==> config.mk <==
export PLATFORM = ihp-sg13g2
export DESIGN_NAME = fifo_prog
export DESIGN_NICKNAME = d
export VERILOG_FILES = /design/src/rtl/fifo_prog.sv
export SDC_FILE = /design/constraint.sdc
export NUM_CORES = 1
export LEC_CHECK = 0
export ABC_AREA = 1
export BUFFER_PORTS_ARGS = -buffer_cell sg13g2_buf_2
export CORE_MARGIN = 22
export CORE_UTILIZATION = 50
export CTS_CLUSTER_SIZE = 6
export DETAILED_ROUTE_END_ITERATION = 12
export PLACE_DENSITY = 0.77
export SLEW_MARGIN = 25
export SYNTH_ARGS = -nofsm -noshare
export SYNTH_HDL_FRONTEND = slang
export SYNTH_SLANG_ARGS = --single-unit
==> constraint.sdc <==
create_clock -name clk_i -period 2 [get_ports clk_i]
set_clock_uncertainty 0.1 [all_clocks]
set_input_delay 0.4 -clock clk_i [delete_from_list [all_inputs] [get_ports clk_i]]
set_output_delay 0.4 -clock clk_i [all_outputs]
set_load 0.02 [all_outputs]
==> src/rtl/fifo_prog.sv <==
// fifo_prog: parametrised synchronous FIFO with full-range fill count,
// programmable almost-full/almost-empty thresholds, standard or FWFT read
// mode, synchronous flush and sticky overflow/underflow flags.
module fifo_prog #(
  parameter int WORD     = 8,
  parameter int DEPTH    = 16,
  parameter int FWFT     = 0,
  parameter int AF_LEVEL = DEPTH - 4,
  parameter int AE_LEVEL = 2
) (
  input  logic                       clk_i,
  input  logic                       rst_i,
  input  logic                       flush_i,
  input  logic                       clr_err_i,
  input  logic                       wr_i,
  input  logic [WORD-1:0]            data_i,
  input  logic                       rd_i,
  output logic [WORD-1:0]            data_o,
  output logic                       valid_o,
  output logic                       full_o,
  output logic                       empty_o,
  output logic                       almost_full_o,
  output logic                       almost_empty_o,
  output logic [$clog2(DEPTH):0]     fill_o,
  output logic                       overflow_o,
  output logic                       underflow_o
);

  localparam int AW = $clog2(DEPTH);
  localparam int FW = AW + 1;
  localparam logic [FW-1:0] AF_TH = FW'(AF_LEVEL);
  localparam logic [FW-1:0] AE_TH = FW'(AE_LEVEL);
  localparam logic [FW-1:0] FULL_TH = FW'(DEPTH);

  // Illegal geometry or thresholds stop elaboration.
  if ((WORD < 1) || (DEPTH < 2) || ((DEPTH & (DEPTH - 1)) != 0) ||
      (AF_LEVEL < 1) || (AF_LEVEL > DEPTH) ||
      (AE_LEVEL < 0) || (AE_LEVEL > DEPTH - 1) ||
      ((FWFT != 0) && (FWFT != 1))) begin : g_param_check
    $error("fifo_prog: illegal DEPTH, WORD, FWFT or threshold parameter");
  end

  logic [WORD-1:0] mem_r [DEPTH];
  logic [AW-1:0]   wr_ptr_r;
  logic [AW-1:0]   rd_ptr_r;
  logic [FW-1:0]   fill_r;
  logic [FW-1:0]   fill_nxt_s;
  logic            full_r;
  logic            empty_r;
  logic            af_r;
  logic            ae_r;
  logic            ovf_r;
  logic            udf_r;
  logic [WORD-1:0] data_r;
  logic            valid_r;

  logic wr_acc_s;
  logic rd_acc_s;
  logic ovf_set_s;
  logic udf_set_s;

  // Acceptance and error detection; flush masks both requests and errors.
  always_comb begin
    wr_acc_s  = wr_i & ~full_r  & ~flush_i;
    rd_acc_s  = rd_i & ~empty_r & ~flush_i;
    ovf_set_s = wr_i & full_r   & ~flush_i;
    udf_set_s = rd_i & empty_r  & ~flush_i;
  end

  // Next fill value: flush clears, single-sided access steps by one.
  always_comb begin
    fill_nxt_s = fill_r;
    if (flush_i) begin
      fill_nxt_s = {FW{1'b0}};
    end else if (wr_acc_s && !rd_acc_s) begin
      fill_nxt_s = fill_r + FW'(1'b1);
    end else if (rd_acc_s && !wr_acc_s) begin
      fill_nxt_s = fill_r - FW'(1'b1);
    end else begin
      fill_nxt_s = fill_r;
    end
  end

  // Storage array: written only on an accepted write, never reset.
  always_ff @(posedge clk_i) begin
    if (wr_acc_s) begin
      mem_r[wr_ptr_r] <= data_i;
    end
  end

  // Pointers, fill count and status flags derived from the next fill.
  always_ff @(posedge clk_i or posedge rst_i) begin
    if (rst_i) begin
      wr_ptr_r <= {AW{1'b0}};
      rd_ptr_r <= {AW{1'b0}};
      fill_r   <= {FW{1'b0}};
      full_r   <= 1'b0;
      empty_r  <= 1'b1;
      af_r     <= 1'b0;
      ae_r     <= 1'b1;
    end else begin
      if (flush_i) begin
        wr_ptr_r <= {AW{1'b0}};
        rd_ptr_r <= {AW{1'b0}};
      end else begin
        if (wr_acc_s) begin
          wr_ptr_r <= wr_ptr_r + AW'(1'b1);
        end
        if (rd_acc_s) begin
          rd_ptr_r <= rd_ptr_r + AW'(1'b1);
        end
      end
      fill_r  <= fill_nxt_s;
      full_r  <= (fill_nxt_s == FULL_TH);
      empty_r <= (fill_nxt_s == {FW{1'b0}});
      af_r    <= (fill_nxt_s >= AF_TH);
      ae_r    <= (fill_nxt_s <= AE_TH);
    end
  end

  // Sticky error flags; a new error wins over a coincident clear.
  always_ff @(posedge clk_i or posedge rst_i) begin
    if (rst_i) begin
      ovf_r <= 1'b0;
      udf_r <= 1'b0;
    end else begin
      ovf_r <= ovf_set_s | (ovf_r & ~clr_err_i);
      udf_r <= udf_set_s | (udf_r & ~clr_err_i);
    end
  end

  // Standard-mode read register and one-cycle valid pulse.
  always_ff @(posedge clk_i or posedge rst_i) begin
    if (rst_i) begin
      data_r  <= {WORD{1'b0}};
      valid_r <= 1'b0;
    end else begin
      if (rd_acc_s) begin
        data_r <= mem_r[rd_ptr_r];
      end
      valid_r <= rd_acc_s;
    end
  end

  if (FWFT == 1) begin : g_fwft
    // Head entry presented directly; zero while empty so reset shows 0.
    always_comb begin
      if (empty_r) begin
        data_o = {WORD{1'b0}};
      end else begin
        data_o = mem_r[rd_ptr_r];
      end
      valid_o = ~empty_r;
    end
  end else begin : g_std
    // Registered read data and pulse.
    always_comb begin
      data_o  = data_r;
      valid_o = valid_r;
    end
  end

  assign full_o         = full_r;
  assign empty_o        = empty_r;
  assign almost_full_o  = af_r;
  assign almost_empty_o = ae_r;
  assign fill_o         = fill_r;
  assign overflow_o     = ovf_r;
  assign underflow_o    = udf_r;

endmodule

==> ihp-sg13g2_excerpts/config.mk <==
# Excerpt of ihp-sg13g2/config.mk
# A value set with ?= is a default, which the design's own settings replace.
export DONT_USE_CELLS += \
sg13g2_lgcp_1 \
sg13g2_sighold \
sg13g2_slgcp_1 \
sg13g2_dfrbp_2
export CORE_MARGIN ?= 17.5
export PLACE_DENSITY ?= 0.65
export MIN_ROUTING_LAYER    ?= Metal2
export MAX_ROUTING_LAYER    ?= Metal5
==> ihp-sg13g2_excerpts/tech.lef <==
# Excerpt of ihp-sg13g2/lef/sg13g2_tech.lef
LAYER Metal2
  TYPE ROUTING ;
  DIRECTION VERTICAL ;
  PITCH 0.48 ;
  WIDTH 0.20 ;
END Metal2
LAYER Metal3
  TYPE ROUTING ;
  DIRECTION HORIZONTAL ;
  PITCH 0.42 ;
  WIDTH 0.20 ;
END Metal3
LAYER Metal4
  TYPE ROUTING ;
  DIRECTION VERTICAL ;
  PITCH 0.48 ;
  WIDTH 0.20 ;
END Metal4
LAYER Metal5
  TYPE ROUTING ;
  DIRECTION HORIZONTAL ;
  PITCH 0.42 ;
  WIDTH 0.20 ;
END Metal5
# Excerpt of ihp-sg13g2/lef/sg13g2_stdcell.lef
SITE CoreSite
  CLASS CORE ;
  SIZE 0.48 BY 3.78 ;
END CoreSite
==> ihp-sg13g2_excerpts/setRC.tcl <==
# Excerpt of ihp-sg13g2/setRC.tcl
# kohm/um and pF/um, for estimates until the routed wires are extracted.
set_layer_rc -layer Metal2 -resistance 2.53519E-03 -capacitance 1.69121E-04
set_layer_rc -layer Metal3 -resistance 1.54329E-03 -capacitance 1.82832E-04
set_layer_rc -layer Metal4 -resistance 6.31424E-04 -capacitance 1.66454E-04
set_layer_rc -layer Metal5 -resistance 6.84051E-04 -capacitance 8.57431E-05
set_wire_rc -signal -resistance 2.07259E-03 -capacitance 1.73072E-04
set_wire_rc -clock -resistance 2.48603E-03 -capacitance 1.44812E-04
==> ihp-sg13g2_excerpts/cells.lib <==
/* Excerpt of the cell library that the flow read, with its values unchanged. Cells: for some kinds
   of gate, the type with the most total area after synthesis of run 1. It also covers part of the
   worst setup path after synthesis of run 1. Some of that path's arcs have their delay table, with
   only the index points near the path's slews and loads. Further tables are examples, with their
   first few index points only. Other cells, attributes and tables are omitted. */
/* ihp-sg13g2/lib/sg13g2_stdcell_typ_1p20V_25C.lib */
library (sg13g2_stdcell_typ_1p20V_25C) {
  delay_model : table_lookup;
  capacitive_load_unit (1,pf);
  leakage_power_unit : "1pW";
  time_unit : "1ns";
  voltage_unit : "1V";
  nom_temperature : 25;
  nom_voltage : 1.2;
  operating_conditions (sg13g2_stdcell_typ_1p20V_25C) {
    process : 1;
    temperature : 25;
    voltage : 1.2;
  }
  lu_table_template (TIMING_DELAY_7x7ds1) {
    variable_1 : input_net_transition;
    variable_2 : total_output_net_capacitance;
  }
  power_lut_template (passive_POWER_7x1ds1) {
    variable_1 : input_transition_time;
  }
  cell (sg13g2_a21oi_1) {
    area : 9.072;
    cell_leakage_power : 114.477;
    pin (Y) {
      direction : "output";
      function : "!((A1*A2)+B1)";
    }
    pin (A1) {
      direction : "input";
      capacitance : 0.00301392;
    }
    pin (A2) {
      direction : "input";
      capacitance : 0.00304949;
    }
    pin (B1) {
      direction : "input";
      capacitance : 0.00287829;
    }
  }
  cell (sg13g2_buf_4) {
    area : 14.5152;
    pin (X) {
      direction : "output";
      function : "A";
      timing () {
        related_pin : "A";
        timing_sense : positive_unate;
        timing_type : combinational;
        cell_fall (TIMING_DELAY_7x7ds1) {
          index_1 ("0.0186, 0.0966, 0.174");
          index_2 ("0.001, 0.0936, 0.156");
          values ( \
            "0.0624446, 0.126646, 0.162059", \
            "0.0998451, 0.165055, 0.200625", \
            "0.124525, 0.191821, 0.227359" \
          );
        }
      }
    }
    pin (A) {
      direction : "input";
      capacitance : 0.00370215;
    }
  }
  cell (sg13g2_dfrbpq_1) {
    area : 48.9888;
    cell_leakage_power : 510.516;
    pin (Q) {
      direction : "output";
      function : "IQ";
    }
    pin (CLK) {
      direction : "input";
      capacitance : 0.00276968;
      internal_power () {
        rise_power (passive_POWER_7x1ds1) {
          index_1 ("0.0186, 0.0966");
          values ( \
            "0.0110468, 0.0106605" \
          );
        }
      }
    }
    pin (D) {
      direction : "input";
      capacitance : 0.00141962;
    }
    pin (RESET_B) {
      direction : "input";
      capacitance : 0.00508666;
    }
    ff (IQ,IQN) {
      clear : "RESET_B'";
      clocked_on : "CLK";
      next_state : "D";
    }
  }
  cell (sg13g2_inv_8) {
    area : 18.144;
    pin (Y) {
      direction : "output";
      function : "!(A)";
      timing () {
        related_pin : "A";
        timing_sense : negative_unate;
        timing_type : combinational;
        cell_rise (TIMING_DELAY_7x7ds1) {
          index_1 ("0.0186, 0.0966");
          index_2 ("0.001, 0.1872");
          values ( \
            "0.0163317, 0.0846279", \
            "0.0300496, 0.127015" \
          );
        }
      }
    }
    pin (A) {
      direction : "input";
      capacitance : 0.0224507;
    }
  }
  cell (sg13g2_nand2_1) {
    area : 7.2576;
    cell_leakage_power : 81.2456;
    pin (Y) {
      direction : "output";
      function : "!(A*B)";
    }
    pin (A) {
      direction : "input";
      capacitance : 0.00288593;
    }
    pin (B) {
      direction : "input";
      capacitance : 0.00297812;
    }
  }
  cell (sg13g2_nand3_1) {
    area : 9.072;
    pin (Y) {
      direction : "output";
      function : "!(A*B*C)";
      timing () {
        related_pin : "A";
        timing_sense : negative_unate;
        timing_type : combinational;
        cell_fall (TIMING_DELAY_7x7ds1) {
          index_1 ("0.0186, 0.0966");
          index_2 ("0.001, 0.0234");
          values ( \
            "0.0439296, 0.180243", \
            "0.0694206, 0.217081" \
          );
        }
      }
    }
    pin (A) {
      direction : "input";
      capacitance : 0.00287977;
    }
    pin (B) {
      direction : "input";
      capacitance : 0.00300949;
    }
    pin (C) {
      direction : "input";
      capacitance : 0.00297917;
    }
  }
  cell (sg13g2_nor3_2) {
    area : 16.3296;
    pin (Y) {
      direction : "output";
      function : "!(A+B+C)";
      timing () {
        related_pin : "A";
        timing_sense : negative_unate;
        timing_type : combinational;
        cell_rise (TIMING_DELAY_7x7ds1) {
          index_1 ("0.0186, 0.0966, 0.174");
          index_2 ("0.001, 0.0468, 0.078");
          values ( \
            "0.0698204, 0.274513, 0.411829", \
            "0.0948904, 0.301871, 0.439684", \
            "0.109775, 0.323608, 0.461461" \
          );
        }
      }
    }
    pin (A) {
      direction : "input";
      capacitance : 0.00575969;
    }
    pin (B) {
      direction : "input";
      capacitance : 0.0057518;
    }
    pin (C) {
      direction : "input";
      capacitance : 0.00557185;
    }
  }
  cell (sg13g2_o21ai_1) {
    area : 9.072;
    cell_leakage_power : 126.64;
    pin (Y) {
      direction : "output";
      function : "!((A1+A2)*B1)";
    }
    pin (A1) {
      direction : "input";
      capacitance : 0.00337155;
    }
    pin (A2) {
      direction : "input";
      capacitance : 0.0033406;
    }
    pin (B1) {
      direction : "input";
      capacitance : 0.00320963;
    }
  }
}
### Use of the excerpt's cells after synthesis of run 1

Cells by type
* dfrbpq_1: number 156, area of all instances 7642.3 um2
* o21ai_1: number 144, area of all instances 1306.4 um2
* nand2_1: number 175, area of all instances 1270.1 um2
* nand3_1: number 97, area of all instances 880.0 um2
* a21oi_1: number 38, area of all instances 344.7 um2
* buf_4: number 20, area of all instances 290.3 um2
* nor3_2: number 4, area of all instances 65.3 um2
* inv_8: number 1, area of all instances 18.1 um2
* other types (20): number 202, area of all instances 1732.3 um2
* all cells: number 837, area of all instances 13549.4 um2

### Worst setup path after synthesis of run 1, arc by arc

Ideal clock, no wire load.

* path type: input-to-reg
* arrival at the input port: 0.4000 ns

Arcs
* buf_16: timing arc A -> X, edges fall -> fall, input slew 0.0000 ns, output load 0.0485 pF, arc delay 0.0627 ns
* inv_8: timing arc A -> Y, edges fall -> rise, input slew 0.0244 ns, output load 0.0098 pF, arc delay 0.0207 ns
* nand3_1: timing arc A -> Y, edges rise -> fall, input slew 0.0140 ns, output load 0.0150 pF, arc delay 0.1270 ns
* buf_4: timing arc A -> X, edges fall -> fall, input slew 0.1448 ns, output load 0.0352 pF, arc delay 0.1398 ns
* xnor2_1: timing arc A -> Y, edges fall -> rise, input slew 0.0453 ns, output load 0.0088 pF, arc delay 0.1102 ns
* inv_2: timing arc A -> Y, edges rise -> fall, input slew 0.1251 ns, output load 0.0057 pF, arc delay 0.0469 ns
* nand2_1: timing arc A -> Y, edges fall -> rise, input slew 0.0324 ns, output load 0.0060 pF, arc delay 0.0414 ns
* nand2_2: timing arc B -> Y, edges rise -> fall, input slew 0.0518 ns, output load 0.0088 pF, arc delay 0.0615 ns
* nand2_1: timing arc A -> Y, edges fall -> rise, input slew 0.0423 ns, output load 0.0061 pF, arc delay 0.0451 ns
* nand2b_1: timing arc B -> Y, edges rise -> fall, input slew 0.0413 ns, output load 0.0058 pF, arc delay 0.0658 ns
* nor3_2: timing arc A -> Y, edges fall -> rise, input slew 0.0501 ns, output load 0.0014 pF, arc delay 0.0818 ns

* arrival: 1.2029 ns
* required time: 1.7743 ns
* path slack: 0.5715 ns

==> impl_metrics.csv, run 1 <==
group,metric,value,unit
synth,synth.top_cell.area_share,56.40,%
cts,cts_tree,"done",
cells_and_area,drive_gt1_share,10.20,%
setup_path,cp-startpoint,"rd_ptr_r[1]$_DFFE_PP0P_",
cts,postCtsResizedCells,0,
cts,cts.htree.levels,5,
drt,ant_nets,0,
synth,yosys.cell_types.count,28,
sta,setup_viol_count_final,0,
setup_path,r2r-start,"rd_ptr_r[1]$_DFFE_PP0P_",
setup_path,ff2ff_path_depth,9,
global_routing,grt_usage,8.264,%
die,die_area,43520,um2
cells_and_area,register_area,7642,um2
drt,drc,0,
global_routing,grt_pass1_vias,6248,
sta,relSlewSlack,87.29,%
synth,synth.most_common_cell,"nand2_1",
setup_path,worstPathRequired,2.14,ns
cts,clk_latency,0.38,ns
synth,synth_warnings,1,
drt,wire_per_inst,24.31,um
global_routing,antenna_found_initial,0,
cts,cts_setup_buffers,0,
sta,maxSlewViolCount,0,
synth,ys_ff_latch,156,
sta,tightest_slew,0.3186,ns
sta,layout_min_cycle_time,1.599,ns
power,finalPower,9.567,mW
status,status,"finished with violations",
die,nWellTaps,0,
setup_path,worstPathMaxFanout,8,
cts,cts-root-buf,"buf_8",
die,die_y,208.6,um
drt,dr.pass1.iters,5,
place,gp_congestion,0.4620,
die,start_util,50.78,%
power,p_per_area,586.0,nW/um2
global_routing,grt_max_degree,17,
cts,cts.hold.buffers_added,0,
status,violations,"max-fanout violations",
place,place_hpwl,19230,um
cells_and_area,antennaDiodeCount,0,
setup_path,end_kind,"flop",
sta,hold_viol,0,
place,buffer_ports.inserted,33,
sta,drv_fanout,1,
run,maxCapViolations,0,
synth,synth_common_cells,"nand2_1, dfrbpq_1, o21ai_1",
sta,rsz0062_at_grt,"false",
setup_path,crit_arrival,1.74,ns
setup_path,path_class,"flop to flop",
global_routing,grt_pass1_wl,41170,um
place,post_dp_cell_area,14800,um2
synth,synth_area_leaders,"dfrbpq_1, o21ai_1, nand2_1",
synth,yosys.area.top_type,"dfrbpq_1",
sta,setup_tns,0,ns
die,ios,34,
cts,clockBufferDepth,3,
cts,cts_made_buffers,49,
sta,finalCritPeriodShare,79.97,%
cts,clkTransAtPathRegs,0.03,ns
drt,drt_iter0_markers,391,
setup_path,start_kind,"flop",
synth,syn_area,13550,um2
cells_and_area,nNetsFinal,1090,
die,core_area,26680,um2
worst_hold_path,holdPathStages,2,
drt,via_per_inst,5.869,
worst_hold_path,min_path_type,"input port to flop",
cells_and_area,final_area,16330,um2
sta,fmax,0.6253,GHz
cells_and_area,multi_input_area,4935,um2
drt,vias,6327,
die,rows,43,
die,die_x,208.6,um
synth,postSynthCellCount,837,
power,vdd_drop_max,0.01166,V
power,total_leakage_power,743.7,nW
synth,synth.avg_cell_area,16.19,um2
synth,ys_seq_area_share,56.40,%
cells_and_area,fillers,1380,
drt,routed_wirelength,26200,um
global_routing,grt-ovfl-total,0,
worst_hold_path,hp-start,"clr_err_i",
cells_and_area,synthToLayoutAreaGrowth,20.49,%
cts,cts_sinks,156,
synth,synth_ff_type,"dfrbpq_1",
final cells by class:
cell class              count  area share, %
clock buffers              49          9.213
clock inverters             4         0.1334
inverters                  41          1.467
multi-input cells         570          30.23
flip-flops and latches    156          46.81
tie cells                 128          5.690
repair buffers            130          6.457
flip-flops by register name (all words and copies together), names as in the netlist:
signal and flops:
mem_r 128, data_o 8, fill_o 5, rd_ptr_r 4, wr_ptr_r 4, almost_empty_o 1
almost_full_o 1, empty_o 1, full_o 1, overflow_o 1, underflow_o 1, valid_o 1
where the power goes:
group | internal (mW) | switching [mW]
registers | 4.88 | 0.169
logic | 0.424 | 0.656
clock network | 2.38 | 1.06
total | 7.68 | 1.88
per-stage QoR:
step                      setup slack [ns]  hold WS [ns]  util (%)  std cells
after floorplan                     0.5715        0.1655         -        964
after global routing                0.2526       0.02483     61.19       1078
after detailed placement            0.2336        0.1787     55.47       1025
final                               0.4007       0.07352     61.19       1078
after global placement              0.2704        0.1748     55.47       1025
after CTS                           0.4139       0.06041     61.19       1078
worst paths after layout:
path | to | slack [ns]
worst max register to register | data_o[6]$_DFFE_PP0P_ | 0.40
max in group asynchronous | data_o[3]$_DFFE_PP0P_ | 1.19
min in group asynchronous | rd_ptr_r[3]$_DFFE_PP0P_ | 0.34
worst min register to register | mem_r[8][4]$_DFFE_PP_ | 0.18
worst max-delay path | data_o[6]$_DFFE_PP0P_ | 0.40
worst min-delay path | underflow_o$_DFF_PP0_ | 0.07
critical path, cell delays in order, from the launching register on:
cell      delay [ns]
dfrbpq_1        0.20
inv_1           0.16
nor2_2          0.22
buf_4           0.19
buf_2           0.14
a21oi_1         0.08
nand3_1         0.06
nand3_1         0.10
o21ai_1         0.08
mux2_1          0.12
per-layer routing:
layer	vias up	global-route usage, %	share of wire (%)	wire [um]
Metal1	3258	-	-	-
Metal2	2862	21.31	51	13480
Metal3	207	12.71	43	11280
Metal4	0	0	5.5	1444
Metal5	-	0	0	0
cells in the final DEF, fill, tap and decap left out, drive strengths merged:
cell type,instances
buf,179
xnor2,1
nor2b,4
a221oi,1
and2,7
and3,1
nand2,178
dfrbpq,156
mux2,1
o21ai,144
nor2,13
a21oi,38
nand3,97
nor3,8
nand2b,62
nand4,1
a22oi,13
inv,45
tiehi,128
nand3b,1
logic make-up after synthesis:
group	share of synthesized area, %
AOI/OAI and AO/OA	13.33
muxes	0.1339
other	0.05356
buffers and inverters	7.124
and+or+nand+nor	22.84
DFF	56.40
xor gates and xnor gates	0.1071
Power figures use the tool's default switching activity.
==> run 2: changes to the inputs <==
Settings changed: ABC_AREA 1 to 0.
Clock period 2 ns to 1.5 ns, I/O delays scaled along.
==> run 2 against run 1 <==
  * The flow still finishes with violations (max-fanout violations)
  * First-iteration DRC count fell by 39%
  * Non-clock buffer count fell by 27
  * Clock power rose by 33%
  * Synthesized cell count fell by 35%
  * Synthesized area fell by 0.32%
  * Utilization barely moved
  * Highest routed layer unchanged
==> impl_metrics.csv, run 2 <==
group,metric,value,unit
status,status,"finished with violations",
status,violations,"max-fanout violations",
setup_path,worstPathMaxFanout,8,
setup_path,reg2reg_to,"data_o[2]$_DFFE_PP0P_",
drt,dr.pass1.iters,4,
synth,synth.top_cell.area_share,56.58,%
synth,synth_warnings,1,
cts,cts_tree,"done",
power,p_per_area,746.6,nW/um2
setup_path,cpPeakStageDelay,0.28,ns
die,die_y,208.4,um
setup_path,end_kind,"flop",
synth,synth_ff_type,"dfrbpq_1",
sta,fmax,0.7567,GHz
run,maxCapViolations,0,
cts,cts.hold.buffers_added,0,
sta,layout_min_cycle_time,1.322,ns
setup_path,worst-r2r-setup-slack,0.18,ns
setup_path,endpoint,"data_o[2]$_DFFE_PP0P_",
drt,wire_per_inst,30.44,um
place,numPlacedInstances,717,
place,dp_slack,0.04498,ns
cells_and_area,final_core_util,61.21,%
place,buffer_ports.inserted,33,
global_routing,grt_pass1_wl,36140,um
setup_path,crit_buf_inv,2,
drt,via_per_inst,6.004,
die,die_area,43410,um2
cts,cts_made_buffers,49,
cells_and_area,drive_gt1_share,15.19,%
cells_and_area,final_area,16330,um2
setup_path,crit_arrival,1.48,ns
sta,drv_fanout,1,
cells_and_area,layout_common_cells,"dfrbpq_1, mux2_1, tiehi, buf_1, buf_2",
cells_and_area,layout.cells.non_filler,770,
synth,synth_area_leaders,"dfrbpq_1, mux2_1, mux4_1",
synth,syn_area,13510,um2
cts,cts_setup_buffers,0,
setup_path,start_kind,"flop",
sta,setup_tns,0,ns
die,rows,43,
cts,cts.htree.levels,5,
die,die_x,208.4,um
worst_hold_path,min_path_type,"input port to flop",
cts,clkTransAtPathRegs,0.03,ns
setup_path,cpMaxStageDelayCell,"mux4_1",
cts,cts_sinks,156,
sta,finalCritPeriodShare,88.11,%
global_routing,grt_pass1_vias,4997,
setup_path,cp.depth,6,
drt,ant_nets,0,
global_routing,antenna_found_initial,0,
sta,relSlewSlack,88.63,%
cells_and_area,antennaDiodeCount,0,
die,start_util,50.62,%
sta,tightest_slew,0.2850,ns
synth,ys_seq_area_share,56.58,%
setup_path,r2r-start,"rd_ptr_r[0]$_DFFE_PP0P_",
power,total_leakage_power,777.6,nW
global_routing,grt_max_degree,17,
setup_path,path_delay_family,"multiplexers",
cells_and_area,top_register,"mem_r",
cells_and_area,final_common_cell,"dfrbpq_1",
cts,clk_latency,0.38,ns
drt,routed_wirelength,23440,um
cts,cts-root-buf,"buf_8",
place,gp_congestion,0.4863,
setup_path,cp-startpoint,"rd_ptr_r[0]$_DFFE_PP0P_",
global_routing,grt_usage,7.475,%
cts,clockBufferDepth,3,
global_routing,grt-ovfl-total,0,
synth,synth.avg_cell_area,24.74,um2
die,nWellTaps,0,
synth,synth.most_common_cell,"dfrbpq_1",
setup_path,path_cells,"buf_8 > buf_1 > mux4_1 > mux2_1 > a22oi_1 > o21ai_1",
setup_path,worstPathRequired,1.66,ns
cells_and_area,nNetsFinal,782,
sta,rsz0062_at_grt,"false",
die,core_area,26680,um2
place,post_dp_cell_area,14810,um2
synth,yosys.cell_types.count,33,
place,place_hpwl,17570,um
power,vdd_drop_max,0.01151,V
sta,maxSlewViolCount,0,
synth,synth_common_cells,"dfrbpq_1, mux2_1, mux4_1",
drt,vias,4623,
cts,postCtsResizedCells,0,
synth,postSynthCellCount,546,
die,ios,34,
sta,fin_ws,0.1784,ns
cells_and_area,synthToLayoutAreaGrowth,20.93,%
cells_and_area,largest_register_ffs,128,
drt,drt_iter0_markers,238,
sta,setup_viol_count_final,0,
setup_path,ff2ff_path_depth,6,
drt,drc,0,
setup_path,path_class,"flop to flop",
synth,yosys.area.top_type,"dfrbpq_1",
sta,hold_viol,0,
synth,ys_ff_latch,156,
[run 2: changes by cell type after synthesis, sizes merged, moves of 8 or more]
cell,change
inv,-31
o21ai,-127
buf,-10
mux2,+143
mux4,+30
nor2b,+8
nand2,-155
nand3,-90
a21oi,-34
nand4,+8
nand2b,-49
[run 2: worst min-delay path by stage]
stage / startpoint / endpoint / slack (ns) / cells past startpoint
floorplan: empty_o$_DFF_PP1_ / underflow_o$_DFF_PP0_ / 0.18 / 1
global placement: underflow_o$_DFF_PP0_ / underflow_o$_DFF_PP0_ / 0.18 / 2
detailed placement: overflow_o$_DFF_PP0_ / overflow_o$_DFF_PP0_ / 0.20 / 2
CTS: wr_i / overflow_o$_DFF_PP0_ / 0.01 / 3
global route: clr_err_i / overflow_o$_DFF_PP0_ / 0.02 / 3
finish: wr_i / overflow_o$_DFF_PP0_ / 0.03 / 3
[run 2: per-layer routing]
| metal | vias to the layer above | wire, um | track usage [%] |
|---|---|---|---|
| Metal5 | - | 0 | 0 |
| Metal4 | 0 | 972 | 0.4247 |
| Metal3 | 116 | 10030 | 11.31 |
| Metal2 | 2093 | 12430 | 19.09 |
| Metal1 | 2414 | - | - |
[run 2: cells by family (layout without fill, tap and decap cells)]
| family | count (synthesis) | in the layout | synth area share, % |
|---|---|---|---|
| mux | 174 | 174 | 27.81 |
| flops | 156 | 156 | 56.58 |
| buf+inv | 69 | 166 | 4.796 |
| simple gates | 103 | 103 | 7.174 |
| other cells | 1 | 128 | 0.05374 |
| xor+xnor | 15 | 15 | 1.612 |
| compound gates | 28 | 28 | 1.973 |
[run 2: worst min-delay path: stages]
cell and delay [ns]:
buf_2 0.07, nand2_1 0.04, o21ai_1 0.05
[run 2: layout make-up]
cell class,count,area (um2)
Clock inverter,4,21.77
Inverter,10,56.25
Tie cell,128,929.0
Clock buffer,49,1504
Multi-Input combinational cell,320,5209
Sequential cell,156,7642
Timing Repair Buffer,103,970.7
Fill cell,1217,10350
[run 2: power by group]
group | switching (mW) | total [mW] | internal (mW)
clock | 1.38 | 4.55 | 3.17
sequential | 0.196 | 6.47 | 6.27
combinational | 0.540 | 1.17 | 0.633
[run 2: through the flow]
step	total power, mW	hold WS (ns)
after global routing	12.54	0.02285
after detailed placement	7.688	0.1953
final	12.19	0.02988
after global placement	7.633	0.1826
after floorplan	7.293	0.1810
after CTS	12.24	0.01254
==> run 3: changes to the inputs <==
Settings changed: ABC_AREA 0 to 1, GPL_ROUTABILITY_DRIVEN from default to 1.
==> run 3 against run 2 <==
  * The flow still finishes with violations (max-fanout violations)
  * Combinational power increased by 29%
  * Critical path depth increased by 2
  * Non-clock buffer count up 53
  * Final cell count rose by 43%
  * Maximum frequency down 4.2%
  * Hold slack got worse by 0.0021 ns
  * First-iteration DRC count grew 45%
  * Power rose by 5.2%
  * Register-to-register slack worse by 0.06 ns
  * Routed wire length rose by 14%
  * Worst setup slack worse by 0.058 ns
  * Global-route usage is 0.95 points higher
  * Critical path type unchanged
  * Largest power group unchanged
==> impl_metrics.csv, run 3 (synthesis gave the netlist of run 1 again) <==
group,metric,value,unit
power,p_int,10.29,mW
drt,drc,0,
power,total_leakage_power,721.1,nW
sta,setup_viol_count_final,0,
die,core_area,26680,um2
power,p_sw,2.529,mW
sta,drv_fanout,1,
cells_and_area,synthToLayoutAreaGrowth,24.29,%
run,maxCapViolations,0,
global_routing,antenna_found_initial,0,
status,status,"finished with violations",
power,clkPwrFrac,35.6,%
global_routing,grt_max_degree,17,
setup_path,cpMaxStageDelayCell,"dfrbpq_1",
power,swShare,19.72,%
cts,cts.htree.levels,5,
cells_and_area,antennaDiodeCount,0,
cts,cts_sinks,156,
sta,tightest_slew,0.2560,ns
global_routing,grt_pass1_vias,6385,
cts,clk_latency,0.38,ns
setup_path,path_class,"flop to flop",
sta,rsz0062_at_grt,"false",
power,comb_power_share,11.8,%
cts,clockBufferDepth,3,
drt,dr.pass1.iters,5,
die,die_y,208.6,um
cts,clkTransAtPathRegs,0.03,ns
setup_path,worstPathMaxFanout,7,
sta,maxSlewViolCount,0,
drt,ant_nets,0,
sta,hold_viol,0,
cells_and_area,final_common_cell,"nand2_1",
setup_path,start_kind,"flop",
cells_and_area,layout_common_cells,"nand2_1, dfrbpq_1, o21ai_1, tiehi, nand3_1",
drt,routed_wirelength,26830,um
global_routing,grt-ovfl-total,0,
setup_path,crit_arrival,1.52,ns
power,vdd_drop_max,0.02551,V
worst_hold_path,min_path_type,"input port to flop",
drt,drt_iter0_markers,344,
place,buffer_ports.inserted,33,
place,place_hpwl,19610,um
setup_path,path_common_cell,"nand3_1",
cells_and_area,multi_input_area,4935,um2
power,sequentialPowerShare,52.6,%
global_routing,grt_usage,8.420,%
cts,cts-root-buf,"buf_8",
cells_and_area,top_register,"mem_r",
sta,whs,0.02779,ns
sta,relSlewSlack,89.79,%
die,nWellTaps,0,
setup_path,cpPeakStageDelay,0.24,ns
drt,wire_per_inst,24.30,um
place,post_dp_cell_area,15250,um2
cells_and_area,drive_gt1_share,13.68,%
drt,vias,6438,
sta,layout_min_cycle_time,1.380,ns
sta,fmax,0.7247,GHz
drt,via_per_inst,5.832,
setup_path,end_kind,"flop",
cells_and_area,fillers,1373,
die,start_util,50.78,%
cts,cts_made_buffers,49,
status,violations,"max-fanout violations",
place,gp_congestion,0.4626,
setup_path,path_cells,"nand2_1 > inv_1 > buf_1 > a21oi_1 > nand3_1 > nand3_1 > and2_1 > a22oi_1",
sta,finalCritPeriodShare,91.99,%
die,rows,43,
cts,cts_tree,"done",
setup_path,worstPathRequired,1.64,ns
die,ios,34,
global_routing,grt_pass1_wl,41630,um
power,p_per_area,761.4,nW/um2
cells_and_area,final_area,16840,um2
cells_and_area,final_core_util,63.12,%
cells_and_area,register_area,7642,um2
cells_and_area,nNetsFinal,1116,
die,die_area,43520,um2
die,die_x,208.6,um
cells_and_area,largest_register_ffs,128,
[run 3: cell types whose count changed in the layout (fill, tap and decap cells not counted), sizes merged, moves of 49 or more]
cell    change
nand2b     +49
nand3      +90
mux2      -143
nand2     +155
buf        +51
o21ai     +127
[run 3: stage by stage]
stage               worst slack [ns]  cells  TNS, ns  total power [mW]
floorplan                     0.1715    964        0             7.714
detailed placement          -0.08605   1047   -2.306             8.256
finish                        0.1201   1104        0             12.82
CTS                          0.06932   1102        0             12.85
global route                0.006548   1104        0             13.27
global placement            -0.02566   1047  -0.1678             8.215
[run 3: area by class of cell]
type | instances | area share [%]
Sequential cell | 156 | 45.38
Multi-Input combinational cell | 570 | 29.30
Timing Repair Buffer | 156 | 9.319
Clock buffer | 49 | 8.931
Tie cell | 128 | 5.516
Inverter | 41 | 1.422
Clock inverter | 4 | 0.1293
[run 3: final timing paths]
path	startpoint	endpoint	slack (ns)	cells after the start
max reg2reg	rd_ptr_r[0]$_DFFE_PP0P_	data_o[2]$_DFFE_PP0P_	0.12	8
max in group asynchronous	rst_i	wr_ptr_r[2]$_DFFE_PP0P_	0.77	3
max	rd_ptr_r[0]$_DFFE_PP0P_	data_o[2]$_DFFE_PP0P_	0.12	8
min in group asynchronous	rst_i	fill_o[3]$_DFF_PP0_	0.24	2
min	wr_i	overflow_o$_DFF_PP0_	0.03	3
min reg2reg	mem_r[12][7]$_DFFE_PP_	mem_r[12][7]$_DFFE_PP_	0.19	2
[run 3: repair_timing]
| item | 4_1_cts | 5_1_grt |
|---|---|---|
| resized for setup | 0 | 3 |
| endpoints found under the setup margin | 0 | 33 |
| hold endpoints to repair | 2 | 0 |
| hold buffers | 2 | 0 |
| setup buffers | 0 | 2 |
[run 3: worst max-delay path: cells and delay by family (launching register included)]
| family | cells | cell delay [ns] |
|---|---|---|
| buf+inv | 2 | 0.39 |
| simple gates | 4 | 0.32 |
| flops | 1 | 0.24 |
| compound gates | 2 | 0.18 |
[run 3: metal layers]
metal	global-route usage [%]	wire [um]
Metal5	0	42
Metal2	21.37	14050
Metal4	0.1136	1116
Metal3	13.12	11620
[run 3: power groups by stage]
stage               Combinational (mW)  Clock [mW]  Sequential (mW)
global route                      1.68        4.80             6.78
global placement                  1.44           0             6.77
detailed placement                1.48           0             6.78
CTS                               1.51        4.60             6.74
floorplan                        0.940           0             6.77
finish                            1.51        4.57             6.75
